`src/rtl/rcu_pll_seq.sv`:
```
// ============================================================================
// rcu_pll_seq : PLL reprogramming and glitch-free core clock switch sequencer
// Revision 1.0
// ============================================================================
`default_nettype none

`ifndef RCU_CLK_CFG_WIDTH
`define RCU_CLK_CFG_WIDTH 8
`endif

module rcu_pll_seq #(
  parameter int CFG_WIDTH        = `RCU_CLK_CFG_WIDTH,
  parameter int GATE_CYCLES      = 4,
  parameter int LOCK_WAIT_CYCLES = 1024,
  parameter int TIMEOUT_CYCLES   = 65536
) (
  input  logic                 clk_i,
  input  logic                 rst_i,
  input  logic                 cfg_valid_i,
  output logic                 cfg_ready_o,
  input  logic [CFG_WIDTH-1:0] cfg_i,
  input  logic                 pll_en_i,
  input  logic                 pll_lock_i,
  output logic                 pll_en_o,
  output logic [CFG_WIDTH-1:0] pll_cfg_o,
  output logic                 clk_sel_o,
  output logic                 core_gate_o,
  output logic                 busy_o,
  output logic                 pllstrb_o,
  output logic                 err_tmo_o,
  output logic                 err_lol_o,
  input  logic                 err_clr_i
);

  localparam int CNT_W  = $clog2(TIMEOUT_CYCLES + 1);
  localparam int GATE_W = $clog2(GATE_CYCLES + 1);
  localparam logic [CNT_W-1:0]  LOCK_N    = CNT_W'(LOCK_WAIT_CYCLES);
  localparam logic [CNT_W-1:0]  TMO_N     = CNT_W'(TIMEOUT_CYCLES);
  localparam logic [GATE_W-1:0] GATE_LAST = GATE_W'(GATE_CYCLES - 1);

  typedef enum logic [2:0] {
    S_IDLE = 3'd0,
    S_PRE  = 3'd1,
    S_SWAP = 3'd2,
    S_POST = 3'd3,
    S_PDN  = 3'd4,
    S_WAIT = 3'd5
  } state_t;

  state_t                state_q, state_d;
  logic                  tgt_sel_q, tgt_sel_d;
  logic                  lol_seq_q, lol_seq_d;
  logic                  lol_pend_q, lol_pend_d;
  logic [CFG_WIDTH-1:0]  cfg_lat_q, cfg_lat_d;
  logic                  en_lat_q, en_lat_d;
  logic [GATE_W-1:0]     gate_cnt_q, gate_cnt_d;
  logic [CNT_W-1:0]      stable_q, stable_d, stable_nxt;
  logic [CNT_W-1:0]      total_q, total_d, total_nxt;
  logic                  pll_en_q, pll_en_d;
  logic [CFG_WIDTH-1:0]  pll_cfg_q, pll_cfg_d;
  logic                  clk_sel_q, clk_sel_d;
  logic                  gate_q, gate_d;
  logic                  err_tmo_q, err_tmo_d, err_tmo_set;
  logic                  err_lol_q, err_lol_d, err_lol_set;
  logic                  lol_now;

  // A lock drop seen during a swap onto the PLL is remembered until IDLE handles it.
  assign lol_now     = clk_sel_q & (~pll_lock_i | lol_pend_q);
  assign cfg_ready_o = (state_q == S_IDLE) & ~lol_now;
  assign busy_o      = ~cfg_ready_o;
  assign pllstrb_o   = clk_sel_q & pll_lock_i;
  assign pll_en_o    = pll_en_q;
  assign pll_cfg_o   = pll_cfg_q;
  assign clk_sel_o   = clk_sel_q;
  assign core_gate_o = gate_q;
  assign err_tmo_o   = err_tmo_q;
  assign err_lol_o   = err_lol_q;

  always_ff @(posedge clk_i) begin
    if (rst_i) begin
      state_q    <= S_IDLE;
      tgt_sel_q  <= 1'b0;
      lol_seq_q  <= 1'b0;
      lol_pend_q <= 1'b0;
      cfg_lat_q  <= '0;
      en_lat_q   <= 1'b0;
      gate_cnt_q <= '0;
      stable_q   <= '0;
      total_q    <= '0;
      pll_en_q   <= 1'b0;
      pll_cfg_q  <= '0;
      clk_sel_q  <= 1'b0;
      gate_q     <= 1'b1;
      err_tmo_q  <= 1'b0;
      err_lol_q  <= 1'b0;
    end else begin
      state_q    <= state_d;
      tgt_sel_q  <= tgt_sel_d;
      lol_seq_q  <= lol_seq_d;
      lol_pend_q <= lol_pend_d;
      cfg_lat_q  <= cfg_lat_d;
      en_lat_q   <= en_lat_d;
      gate_cnt_q <= gate_cnt_d;
      stable_q   <= stable_d;
      total_q    <= total_d;
      pll_en_q   <= pll_en_d;
      pll_cfg_q  <= pll_cfg_d;
      clk_sel_q  <= clk_sel_d;
      gate_q     <= gate_d;
      err_tmo_q  <= err_tmo_d;
      err_lol_q  <= err_lol_d;
    end
  end

  always_comb begin
    state_d     = state_q;
    tgt_sel_d   = tgt_sel_q;
    lol_seq_d   = lol_seq_q;
    lol_pend_d  = lol_pend_q;
    cfg_lat_d   = cfg_lat_q;
    en_lat_d    = en_lat_q;
    gate_cnt_d  = gate_cnt_q;
    stable_d    = stable_q;
    total_d     = total_q;
    pll_en_d    = pll_en_q;
    pll_cfg_d   = pll_cfg_q;
    clk_sel_d   = clk_sel_q;
    err_tmo_set = 1'b0;
    err_lol_set = 1'b0;

    stable_nxt = pll_lock_i ? ((stable_q == '1) ? stable_q : stable_q + CNT_W'(1)) : '0;
    total_nxt  = (total_q == '1) ? total_q : total_q + CNT_W'(1);

    case (state_q)
      S_IDLE: begin
        if (lol_now) begin
          err_lol_set = 1'b1;
          lol_pend_d  = 1'b0;
          lol_seq_d   = 1'b1;
          tgt_sel_d   = 1'b0;
          gate_cnt_d  = '0;
          state_d     = S_PRE;
        end else if (cfg_valid_i) begin
          cfg_lat_d  = cfg_i;
          en_lat_d   = pll_en_i;
          lol_seq_d  = 1'b0;
          gate_cnt_d = '0;
          if (clk_sel_q) begin
            tgt_sel_d = 1'b0;
            state_d   = S_PRE;
          end else begin
            pll_en_d  = 1'b0;
            pll_cfg_d = cfg_i;
            state_d   = S_PDN;
          end
        end
      end
      S_PRE: begin
        if (gate_cnt_q == GATE_LAST) begin
          gate_cnt_d = '0;
          state_d    = S_SWAP;
        end else begin
          gate_cnt_d = gate_cnt_q + GATE_W'(1);
        end
      end
      S_SWAP: begin
        clk_sel_d = tgt_sel_q;
        state_d   = S_POST;
      end
      S_POST: begin
        if (gate_cnt_q == GATE_LAST) begin
          gate_cnt_d = '0;
          if (tgt_sel_q) begin
            state_d = S_IDLE;
          end else if (lol_seq_q) begin
            pll_en_d  = 1'b0;
            lol_seq_d = 1'b0;
            state_d   = S_IDLE;
          end else begin
            // Config is loaded on the same edge the PLL is disabled.
            pll_en_d  = 1'b0;
            pll_cfg_d = cfg_lat_q;
            state_d   = S_PDN;
          end
        end else begin
          gate_cnt_d = gate_cnt_q + GATE_W'(1);
        end
      end
      S_PDN: begin
        if (en_lat_q) begin
          pll_en_d = 1'b1;
          stable_d = '0;
          total_d  = '0;
          state_d  = S_WAIT;
        end else begin
          state_d = S_IDLE;
        end
      end
      S_WAIT: begin
        stable_d = stable_nxt;
        total_d  = total_nxt;
        if (stable_nxt == LOCK_N) begin
          tgt_sel_d  = 1'b1;
          lol_pend_d = 1'b0;
          gate_cnt_d = '0;
          state_d    = S_PRE;
        end else if (total_nxt == TMO_N) begin
          pll_en_d    = 1'b0;
          err_tmo_set = 1'b1;
          state_d     = S_IDLE;
        end
      end
      default: state_d = S_IDLE;
    endcase

    if ((state_q inside {S_PRE, S_SWAP, S_POST}) && tgt_sel_q && !pll_lock_i)
      lol_pend_d = 1'b1;

    gate_d    = !(state_d inside {S_PRE, S_SWAP, S_POST});
    err_tmo_d = err_tmo_set | (err_tmo_q & ~err_clr_i);
    err_lol_d = err_lol_set | (err_lol_q & ~err_clr_i);
  end

endmodule

`default_nettype wire

```
`config.mk`:
```
export PLATFORM = asap7
export DESIGN_NAME = rcu_pll_seq
export DESIGN_NICKNAME = d
export VERILOG_FILES = /design/src/rtl/rcu_pll_seq.sv
export SDC_FILE = /design/constraint.sdc
export NUM_CORES = 1
export LEC_CHECK = 0
export BUFFER_PORTS_ARGS = -buffer_cell BUFx4_ASAP7_75t_R
export CORE_ASPECT_RATIO = 1.5
export CORE_UTILIZATION = 55
export CORNER = WC
export DETAILED_ROUTE_END_ITERATION = 7
export PLACE_DENSITY_LB_ADDON = 0.08
export SETUP_SLACK_MARGIN = 40.0
export SLEW_MARGIN = 20
export SYNTH_ARGS = -nofsm -noshare
export SYNTH_HDL_FRONTEND = slang
export SYNTH_SLANG_ARGS = --single-unit
```
`constraint.sdc`:
```
# times in ps, capacitances in fF
create_clock -name clk_i -period 540 [get_ports clk_i]
set_input_delay 27 -clock clk_i [delete_from_list [all_inputs] [get_ports clk_i]]
set_output_delay 27 -clock clk_i [all_outputs]
set_load 5 [all_outputs]
```
======== Word-level counts from Yosys, hierarchy flattened ========
Index checks and enable logic that the tools add are counted.
operators by class
  equal/unequal tests ..................... 27
  bitwise gates (word level) .............. 12
  order comparisons ....................... 0
  shift-type cells ........................ 0
  reductions and logical operators ........ 22
  div/mod/pow operators ................... 0
  multiplexer cells ....................... 55
  multiply operators ...................... 0
  $add $sub $neg .......................... 3
operators with widths
  operator                                                           count
  17-bit 2-to-1 mux                                                  4
  17-bit case mux with 2 select lines                                2
  17-bit == test, second input constant                              3
  8-bit 2-to-1 mux                                                   6
  3-bit 2-to-1 mux                                                   14
  17-bit by 1-bit adder with 17-bit output, second input constant    2
  1-bit 2-to-1 mux                                                   22
  2-bit inequality test, second input constant                       10
  3-bit case mux with 6 select lines                                 1
  17-bit by 11-bit == test with 1-bit output, second input constant  1
  8-bit case mux with 2 select lines                                 1
  3-bit by 2-bit == test with 1-bit output, second input constant    5
  3-bit nonzero test                                                 4
  3-bit inequality test, second input constant                       3
  3-bit case mux with 3 select lines                                 1
  3-bit AND reduction                                                3
  9-bit AND reduction                                                1
  4-bit AND reduction                                                2
  7-bit AND reduction                                                1
  3-bit by 1-bit == test with 1-bit output, second input constant    2
  3-bit == test, second input constant                               2
  1-bit case mux with 2 select lines                                 3
  2-bit nonzero test                                                 3
  1-bit AND                                                          5
  other kinds (11)                                                   18
storage, ports and cells
  memory bits (writable) .................. 0
  input bits .............................. 14
  flip-flop bits (word level) ............. 65
  logic and storage cells ................. 134
  latch bits .............................. 0
  memories ................................ 0
  ROM bits ................................ 0

======== Longest topological paths before layout ========
Gate-level depths: netlist of run 1.
  word-level depth ........................ 9
  gate-level depth with buffers ........... 10

======== Worst setup path after synthesis of run 1 ========
Ideal clock, no wire load.
  path type ............................... flip-flop to flip-flop
  start point ............................. register total_q[0]
  end point ............................... register total_q[13]
  path slack .............................. -57.3 ps
  setup time .............................. 28.4 ps
  arrival ................................. 568.9 ps
  period minus slack after synthesis ...... 597.3 ps
  cell stages (with the launch flop) ...... 9
  buffers on the path ..................... 0
  cells stage by stage .................... DFFHQNx1 -> OR3x1 -> OR4x1 -> OR3x1 -> OR3x1 -> OR3x1 -> OR3x1 -> XOR2x2 -> AND2x2
on the way
  cells in the longest elaborated chain, start to end .. 3
ends and longest elaborated chain
  item                                                                               RTL line  text
  from (decl)                                                                        58        logic [CNT_W-1:0] total_q, total_d, total_nxt;
  from (signal assigned)                                                             105       total_q <= total_d;
  17-bit by 1-bit adder with 17-bit output / 17-bit == test (equally long branches)  132       total_nxt = (total_q == '1) ? total_q : total_q + CNT_W'(1);
  17-bit 2-to-1 mux (*)                                                              132
  17-bit case mux with 2 select lines (*)                                            134       case (state_q)
Mark *: on every way between the ends. The rest lies on a longest branch, timed or not.
A chain may end at the register's enable or synchronous reset.

======== Worst setup path after layout of run 1 ========
  start point ............................. register stable_q[1]
  end point ............................... register err_tmo_q (netlist: err_tmo_o)
on the way
  cells in the longest elaborated chain, start to end .. 7
ends and longest elaborated chain
  item                                                                               RTL line  text
  from (decl)                                                                        57        logic [CNT_W-1:0] stable_q, stable_d, stable_nxt;
  from (signal assigned)                                                             104       stable_q <= stable_d;
  17-bit by 1-bit adder with 17-bit output / 17-bit == test (equally long branches)  131       stable_nxt = pll_lock_i ? ((stable_q == '1) ? stable_q : stable_q + CNT_W'(1)) : '0;
  17-bit 2-to-1 mux (*) (2 in series)                                                131
  17-bit by 11-bit == test with 1-bit output (*)                                     202       if (stable_nxt == LOCK_N) begin
  1-bit 2-to-1 mux (*)                                                               202
  1-bit 2-to-1 mux (*)                                                               134
  1-bit bitwise OR (*)                                                               220       err_tmo_d = err_tmo_set | (err_tmo_q & ~err_clr_i);
  to (signal assigned)                                                               110       err_tmo_q <= err_tmo_d;
  to (decl)                                                                          63        logic err_tmo_q, err_tmo_d, err_tmo_set;
Marked as above.

==> results of run 1 <==
==> registers in the layout, summed over array words and instances, names as in the netlist, 3 cells and up <==
register	count
pll_cfg_o	8
gate_cnt_q	3
stable_q	17
cfg_lat_q	8
state_q	3
total_q	17
==> layout make-up <==
class,instances,area share (%)
clock buffer,14,4.353
clock inverter,2,0.2209
inverter,41,2.718
multi-input combinational,291,47.28
sequential,65,28.72
tap,88,3.889
timing repair buffer,101,12.81
==> where the power goes <==
part	internal, uW	switching [uW]	total [uW]
registers	117	2.32	119
clock network	88.7	43.8	133
logic	15.8	18.4	34.8
==> worst paths after layout <==
kind,to,slack (ps)
worst max-delay path,err_tmo_o,5
worst min register to register,total_q[16],77
worst max register to register,err_tmo_o,5
worst min-delay path,err_tmo_o,5
==> metal layers <==
metal | global-route usage (%) | up-vias | wire length, microns
M7 | 0 | - | 0
M6 | 0 | 0 | 0
M5 | 2.798 | 0 | 23
M4 | 2.567 | 26 | 72
M3 | 21.63 | 188 | 590
M2 | 18.78 | 2272 | 368
M1 | - | 1654 | -
==> cells by family (layout without fill, tap and decap cells) <==
group	count (synthesis)	in the layout	synth area share (%)
compound gates	130	130	28.20
simple gates	156	156	26.89
xor+xnor	5	5	1.467
flops	65	65	34.69
buf+inv	76	158	8.751
==> cells in the mapped netlist (9+ instances only) <==
cell type,count,share of area [%]
AOI211x1,11,3.5
OR3x1,22,3.5
AND3x1,16,2.6
AO21x1,28,4.5
AND2x2,20,3.2
NOR2x1,24,3.8
DFFHQNx1,65,35
OAI22x1,11,2.9
OA21x2,23,4.3
AOI21x1,19,4.1
OA211x2,23,4.9
NAND2x1,37,5.9
OR4x1,9,1.7
BUFx2,29,3.9
INVx1,41,3.3
==> through the flow <==
step	instances	area, sq um
after global placement	563	61.00
final	602	65.99
after CTS	596	65.45
after detailed placement	563	61.00
after global routing	602	65.99
after floorplan	432	54.78
==> worst min-delay path, delay by kind of cell <==
kind | cells | cell delay, ps
buffers and inverters | 2 | 51
AOI/OAI and AO/OA | 1 | 32
and+or+nand+nor | 1 | 11
==> repair_timing <==
item / CTS / global route
gates resized for setup: 6 / 3
hold buffers: 11 / 1
hold endpoints to repair: 21 / 3
pin swaps: 16 / 12
setup buffers: 6 / 5
setup endpoints to repair: 11 / 11
==> layout by cell type (no fill, tap or decap), drive strengths merged <==
cell type | synthesis | routed
NOR3 | 2 | 2
OAI21 | 8 | 8
OA21 | 23 | 23
AND4 | 4 | 4
NOR2 | 25 | 25
OR3 | 23 | 23
AND5 | 1 | 1
AND2 | 20 | 20
DFFHQN | 65 | 65
NAND2 | 37 | 37
OA22 | 3 | 3
OAI22 | 11 | 11
AOI211 | 11 | 11
OA31 | 2 | 2
OR4 | 17 | 17
BUF | 35 | 115
OA211 | 23 | 23
AO211 | 1 | 1
XOR2 | 3 | 3
OR2 | 7 | 7
AOI21 | 19 | 19
AND3 | 16 | 16
NAND3 | 1 | 1
AO21 | 28 | 28
XNOR2 | 2 | 2
INV | 41 | 43
OR5 | 3 | 3
AOI22 | 1 | 1
==> impl_metrics.py, run 1 <==
metrics = {
    "cells_and_area": {
        "seq_area_sq_um": 18.95,
        "multiInputGateArea_sq_um": 31.20,
        "fin_util_pct": 68.58,
        "nets": 523,
        "diodes": 0,
        "fillers": 511,
        "drive_gt1_share_pct": 42.41,
        "syn_to_final_growth_pct": 20.76,
    },
    "job": {
        "drv_cap": 0,
    },
    "yosys": {
        "ys_async_sr_fraction_pct": 0,
        "ys_warn_count": 1,
        "yosys.cell_types.count": 36,
        "postSynthCellCount": 432,
        "synth_area_per_cell_sq_um": 0.1265,
        "ys_seq_area_share_pct": 34.69,
        "syn-num-nets": 446,
        "synthFlopType": "DFFHQNx1",
        "syn-cell-area_sq_um": 54.65,
        "ys_seq_elements": 65,
    },
    "drt": {
        "drt-initial-drc-count": 52,
        "totalWireLength_mm": 1.055,
        "wl_per_cell_microns": 1.752,
        "drc": 0,
        "vias_per_cell": 6.877,
        "dr.pass1.iters": 3,
        "num_vias": 4140,
        "antenna_left": 0,
    },
    "power_and_ir_drop": {
        "power_uw": 286.4,
        "vdd_drop_max_v": 0.001648,
        "powerDensity_mw_per_mm2": 4340,
        "p_leak_uw": 0.8929,
    },
    "global_route": {
        "grt_pass1_vias": 4013,
        "grt_util_all_layers_pct": 9.554,
        "grt_start_max_net_pins": 29,
        "grt-ovfl-total": 0,
        "grt_pass1_wl_mm": 1.740,
    },
    "die": {
        "num_io_pins": 30,
        "die_x_microns": 10.14,
        "initial_core_util_pct": 56.79,
        "die_area_sq_um": 144.0,
        "fp.dieH_microns": 14.21,
        "core_sq_um": 96.23,
        "rows": 44,
    },
    "min_path": {
        "holdPathStages": 4,
        "holdCritStartpoint": "err_clr_i",
        "min_path_type": "primary input to flip-flop",
    },
    "cts": {
        "h-tree-depth": 3,
        "cts.path.max_buffers": 2,
        "numCtsBuffers": 9,
        "cts_root_buffer": "BUFx4",
        "cts_tree": "done",
        "clock_latency_ps": 92,
        "clock-sinks": 65,
        "clk_pin_slew_ps": 35,
    },
    "critical_path": {
        "worstPathMaxFanout": 6,
        "start_kind": "flip-flop",
        "crit_type": "flip-flop to flip-flop",
        "rr_worst_depth": 8,
        "cpMostUsedCell": "OR4x2",
        "critPathLaunch": "stable_q[1]",
        "crit_family": "simple AND/OR/NAND/NOR gates",
        "arrival_ps": 604,
        "path_depth": 8,
        "endpoint_kind": "flip-flop",
        "cpPeakStageDelay_ps": 86,
        "crit_required_ps": 609,
        "r2r-start": "stable_q[1]",
        "slowest_stage": "DFFHQNx1",
        "path_cells": "OR4x2, OR2x6, OR4x2, OA211x2, AND5x2, OR4x2, OA21x2, NOR2x2",
        "cp_num_buf_inv": 0,
    },
    "timing": {
        "final_hold_viol_count": 0,
        "period_share_pct": 99.02,
        "worst_pin_slew_ps": 220.3,
        "fin_tns_setup_ps": 0,
        "slew_headroom_pct": 31.14,
        "hold_slack_ps": 4.584,
        "clock.fmax_mhz": 1870,
        "skew_ps": 6.530,
        "drv_slew": 0,
        "min_period_ps": 534.7,
        "setup_viol": 0,
        "setup_slack_ps": 5.270,
        "rsz0062_at_grt": "true",
    },
    "placement": {
        "portBuffers": 29,
        "dpl.hpwl_microns": 769.6,
        "gp_congestion": 0.5228,
        "pre_cts_ws_ps": 0.4771,
    },
    "status": {
        "status": "finished, final reports clean",
    },
}
(Power assumes the default switching activity.)
==> run 2: changes to the inputs <==
Settings changed: CORE_UTILIZATION 55 to 30.
==> run 2 against run 1 <==
Compared with the run above:
- register-to-register slack worse by 5 ps
- wire length is 13% higher
- cell count is 6.1% higher
- combinational power is 2% higher
- first-iteration DRC count is 65% higher
- clock-buffer cell count is 1 lower
- sequential power hardly changed
- clock skew is 0.29 ps higher
- sequential cell count stayed put
- power is 7.8% lower
- sequential share of layout area is 0.26 points lower
- design area is 0.91% higher
- critical endpoint unchanged
- highest routed layer unchanged
==> impl_metrics.py, run 2 (synthesis results as in run 1) <==
metrics = {
    "status": {
        "status": "finished, final reports clean",
    },
    "power_and_ir_drop": {
        "p_leak_uw": 0.8826,
        "clkPwrFrac_pct": 41.5,
        "combPwrFrac_pct": 13.4,
        "vdd_drop_max_v": 0.001245,
        "seqPwrFrac_pct": 45.1,
        "powerDensity_mw_per_mm2": 3964,
        "p_int_uw": 196.2,
        "p_sw_share_pct": 25.34,
        "switchingPower_uw": 66.90,
    },
    "die": {
        "initial_core_util_pct": 30.77,
        "num_io_pins": 30,
        "rows": 60,
        "core_sq_um": 177.6,
        "die_area_sq_um": 241.2,
        "fp.dieH_microns": 18.53,
        "die_x_microns": 13.02,
    },
    "drt": {
        "vias_per_cell": 6.357,
        "drt-initial-drc-count": 86,
        "totalWireLength_mm": 1.189,
        "drc": 0,
        "wl_per_cell_microns": 1.861,
        "antenna_left": 0,
        "dr.pass1.iters": 3,
        "num_vias": 4062,
    },
    "placement": {
        "dpl.hpwl_microns": 853.8,
        "post_dp_cell_area_sq_um": 62.20,
        "gp_congestion": 0.5224,
        "portBuffers": 29,
    },
    "timing": {
        "min_period_ps": 539.7,
        "setup_viol": 0,
        "worst_pin_slew_ps": 220.8,
        "skew_ps": 6.820,
        "period_share_pct": 99.94,
        "drv_slew": 0,
        "final_hold_viol_count": 0,
        "slew_headroom_pct": 31.01,
        "rsz0062_at_grt": "true",
        "clock.fmax_mhz": 1853,
    },
    "cells_and_area": {
        "fillers": 912,
        "fin_util_pct": 37.50,
        "top_regs": "stable_q: 17 flops, total_q: 17 flops",
        "syn_to_final_growth_pct": 21.85,
        "final_common_cell": "BUFx2",
        "diodes": 0,
        "nets": 528,
        "final_cell_mix": "BUFx2 (68), DFFHQNx1 (65), INVx1 (41)",
        "fin_area_sq_um": 66.59,
        "drive_gt1_share_pct": 43.16,
    },
    "cts": {
        "cts.path.max_buffers": 2,
        "numCtsBuffers": 9,
        "clock_latency_ps": 93,
        "clock-sinks": 65,
        "clk_pin_slew_ps": 36,
        "cts_root_buffer": "BUFx4",
        "h-tree-depth": 3,
        "cts_tree": "done",
    },
    "critical_path": {
        "arrival_ps": 607,
        "reg2reg_to": "err_tmo_o",
        "crit_required_ps": 608,
        "start_kind": "flip-flop",
        "crit_type": "flip-flop to flip-flop",
        "r2r-start": "stable_q[5]",
        "endpoint_kind": "flip-flop",
        "worstPathMaxFanout": 6,
        "r2r_setup_slack_ps": 0.3,
        "rr_worst_depth": 8,
    },
    "min_path": {
        "min_path_type": "primary input to flip-flop",
        "holdCritStartpoint": "err_clr_i",
        "holdPathStages": 4,
        "holdPathEnd": "err_lol_o",
    },
    "global_route": {
        "grt_start_max_net_pins": 30,
        "use_m3_pct": 13.59,
        "grt-ovfl-total": 0,
        "grt_util_all_layers_pct": 6.297,
        "grt_pass1_vias": 3954,
        "top_usage_layer": "M2",
        "grt_use_m2_pct": 13.66,
        "grt_pass1_wl_mm": 1.936,
        "grt_use_m4_pct": 1.596,
    },
    "job": {
        "drv_cap": 0,
    },
}
## run 2: cell types whose count changed in the layout (fill, tap and decap cells not counted), sizes merged
cell | previous run | this run
BUF | 115 | 119
INV | 43 | 44
## run 2: final cells by class
cell class                 count  area [sq um]  share of cell area, %
timing repair buffer         106         8.733                  13.12
clock buffer                  13         2.114                  3.175
sequential                    65         18.95                  28.47
tap                          120         3.499                  5.255
clock inverter                 3        0.2770                 0.4160
multi-input combinational    291         31.22                  46.88
inverter                      41         1.793                  2.693
## run 2: power groups by stage
stage	Clock, uW	Sequential (uW)	Combinational, uW
6_report	110	119	35.4
5_1_grt	115	119	37.3
4_1_cts	111	119	35.9
3_5_place_dp	0	124	34.1
3_3_place_gp	0	124	34.2
2_1_floorplan	0	123	27.1
## run 2: stage by stage
step / setup WS [ps] / total power (uW) / TNS, ps / instances / hold WS (ps)
2_1_floorplan: -55.49 / 150.2 / -241.9 / 432 / 48.17
3_3_place_gp: 1.762 / 157.7 / 0 / 600 / 76.55
3_5_place_dp: 0.1207 / 157.7 / 0 / 600 / 77.88
4_1_cts: -4.827 / 265.7 / -4.827 / 633 / 3.256
5_1_grt: -11.04 / 271.5 / -16.73 / 639 / 3.426
6_report: 0.3050 / 264.0 / 0 / 639 / 5.067
## run 2: routing by layer
metal	vias to the layer above	wire (microns)	share of wire [%]
M2	2286	490	41
M3	94	638	54
M1	1664	-	-
M4	18	39	3.3
M6	0	0	0
M5	0	21	1.8
M7	-	0	0
## run 2: worst max-delay path by stage
stage | cells after the start | end | startpoint
floorplan | 8 | total_q[13] | total_q[0]
global placement | 9 | err_tmo_o | stable_q[1]
detailed placement | 9 | err_tmo_o | stable_q[1]
CTS | 8 | err_tmo_o | stable_q[1]
global route | 8 | err_tmo_o | stable_q[2]
finish | 8 | err_tmo_o | stable_q[5]
## run 2: worst max-delay path, cell delays in order (launching register included)
cell	delay (ps)
DFFHQNx1	87
OR4x2	82
OR2x6	49
OR4x2	75
OA211x2	65
AND5x2	43
OR4x2	67
OA21x2	33
NOR2x2	14
## run 2: timing repair
action | in CTS | in global routing
resized for setup | 6 | 4
hold buffers | 13 | 0
setup buffers | 4 | 6
endpoints found under the hold margin | 20 | 0
endpoints found under the setup margin | 11 | 12
pin swaps | 10 | 2
==> run 3: changes to the inputs <==
Settings changed: CORE_UTILIZATION 30 to 50.
==> run 3 against run 2 <==
Compared with the run above:
- core utilization grew 24 points
- design area down 0.72%
- via count increased by 1.7%
- wire length is 11% lower
- power grew 0.25%
- clock-buffer cell count grew 2
- first-iteration DRC count fell by 21%
- combinational power is 1% lower
- maximum frequency is 1.3% higher
- worst setup slack better by 6.7 ps
==> impl_metrics.py, run 3 (synthesis results as in run 1) <==
metrics = {
    "status": {
        "status": "finished, final reports clean",
    },
    "die": {
        "die_area_sq_um": 156.0,
        "core_sq_um": 107.6,
        "die_x_microns": 10.54,
        "initial_core_util_pct": 50.79,
        "fp.dieH_microns": 14.80,
        "rows": 47,
        "num_io_pins": 30,
    },
    "cts": {
        "clock_latency_ps": 92,
        "cts_tree": "done",
        "numCtsBuffers": 9,
        "cts.path.max_buffers": 2,
        "clk_pin_slew_ps": 33,
        "cts_root_buffer": "BUFx4",
        "clock-sinks": 65,
        "h-tree-depth": 3,
    },
    "drt": {
        "totalWireLength_mm": 1.062,
        "antenna_left": 0,
        "dr.pass1.iters": 3,
        "vias_per_cell": 6.719,
        "wl_per_cell_microns": 1.727,
        "drt-initial-drc-count": 68,
        "drc": 0,
        "num_vias": 4132,
    },
    "global_route": {
        "grt_pass1_vias": 4004,
        "grt_pass1_wl_mm": 1.759,
        "grt_use_m4_pct": 2.398,
        "grt_use_m2_pct": 16.50,
        "grt_start_max_net_pins": 24,
        "top_usage_layer": "M3",
        "use_m3_pct": 20.06,
        "grt-ovfl-total": 0,
        "grt_util_all_layers_pct": 8.688,
    },
    "cells_and_area": {
        "nets": 530,
        "final_cell_mix": "BUFx2 (71), DFFHQNx1 (65), INVx1 (41)",
        "fin_area_sq_um": 66.11,
        "fin_util_pct": 61.44,
        "drive_gt1_share_pct": 42.99,
        "syn_to_final_growth_pct": 20.97,
        "instances_no_fill": 615,
        "fillers": 573,
        "diodes": 0,
        "top_regs": "stable_q: 17 flops, total_q: 17 flops",
        "final_common_cell": "BUFx2",
        "seq_area_sq_um": 18.95,
        "multiInputGateArea_sq_um": 31.19,
    },
    "power_and_ir_drop": {
        "p_int_uw": 201.6,
        "powerDensity_mw_per_mm2": 4003,
        "p_leak_uw": 0.8918,
        "seqPwrFrac_pct": 45.1,
        "vdd_drop_max_v": 0.001547,
        "p_sw_share_pct": 23.49,
        "clkPwrFrac_pct": 41.7,
        "switchingPower_uw": 62.16,
        "combPwrFrac_pct": 13.2,
    },
    "critical_path": {
        "path_cells": "OR4x2, OR2x6, OR4x2, OA211x2, AND5x2, OR4x2, OA21x2, NOR2x2",
        "start_kind": "flip-flop",
        "crit_required_ps": 608,
        "slowest_stage": "DFFHQNx1",
        "cpMostUsedCell": "OR4x2",
        "cpPeakStageDelay_ps": 84,
        "arrival_ps": 601,
        "worstPathMaxFanout": 6,
        "endpoint_kind": "flip-flop",
        "crit_type": "flip-flop to flip-flop",
    },
    "timing": {
        "slew_headroom_pct": 25.96,
        "worst_pin_slew_ps": 236.9,
        "setup_viol": 0,
        "drv_slew": 0,
        "skew_ps": 6.662,
        "min_period_ps": 533.0,
        "final_hold_viol_count": 0,
        "clock.fmax_mhz": 1876,
        "period_share_pct": 98.70,
        "setup_slack_ps": 7.037,
        "rsz0062_at_grt": "true",
    },
    "job": {
        "drv_cap": 0,
    },
    "min_path": {
        "min_path_type": "primary input to flip-flop",
    },
    "placement": {
        "portBuffers": 29,
        "post_dp_cell_area_sq_um": 61.09,
        "dp.cells": 568,
        "dpl.hpwl_microns": 763.8,
        "pre_cts_ws_ps": 0.7481,
        "gp_congestion": 0.5294,
    },
}
[run 3: cell count changes in the layout (fill, tap and decap cells not counted)]
| cell | delta |
|---|---|
| BUFx2 | +3 |
| BUFx6f | +2 |
| INVx5 | -2 |
| AND3x1 | +1 |
| AND3x2 | -1 |
| AO21x1 | +1 |
| AO21x2 | -1 |
| BUFx10 | +1 |
| BUFx3 | -1 |
| BUFx4f | -1 |
[run 3: power by group through the flow]
stage                     Sequential [uW]  Combinational [uW]  Clock [uW]
after detailed placement              124                33.7           0
final                                 119                35.0         110
after global routing                  119                36.6         114
after floorplan                       123                27.1           0
after global placement                123                33.5           0
after CTS                             119                35.0         111
[run 3: path summary, 6_finish.rpt]
path / startpoint / end / slack (ps) / cells after the start
worst max register to register: stable_q[0] / err_tmo_o / 7 / 8
worst max-delay path: stable_q[0] / err_tmo_o / 7 / 8
worst min-delay path: err_clr_i / err_lol_o / 6 / 4
worst min register to register: total_q[16] / total_q[16] / 78 / 1
[run 3: cell type report]
cell class	instances	share of cell area, %
Sequential cell	65	28.67
Clock inverter	1	0.1103
Clock buffer	15	3.617
Inverter	41	2.713
Tap cell	94	4.146
Timing Repair Buffer	108	13.56
Multi-Input combinational cell	291	47.18
[run 3: per-layer routing]
| layer | share of wire (%) | wire length, microns |
|---|---|---|
| M2 | 36 | 381 |
| M3 | 55 | 588 |
| M4 | 6.6 | 70 |
| M5 | 2.0 | 21 |
| M6 | 0 | 0 |
| M7 | 0 | 0 |
[run 3: timing repair]
| action | in CTS | in global routing |
|---|---|---|
| endpoints found under the setup margin | 11 | 19 |
| pin swaps | 8 | 9 |
| setup buffers | 8 | 10 |
| endpoints found under the hold margin | 19 | 0 |
| hold buffers | 13 | 0 |
| resized for setup | 3 | 6 |
[run 3: critical path, delay by kind of cell (launching register included)]
kind,cells,cell delay (ps)
AND/OR/NAND/NOR,6,328
AO/OA/AOI/OAI,2,98
flip-flops,1,84
[run 3: through the flow]
stage / setup TNS (ps) / hold WS (ps) / power (uW)
after floorplan: -241.9 / 48.17 / 150.2
after CTS: 0 / 2.689 / 265.3
after global routing: -9.638 / 2.288 / 270.3
final: 0 / 6.174 / 264.6
after global placement: 0 / 76.26 / 157.0
after detailed placement: 0 / 77.00 / 157.2
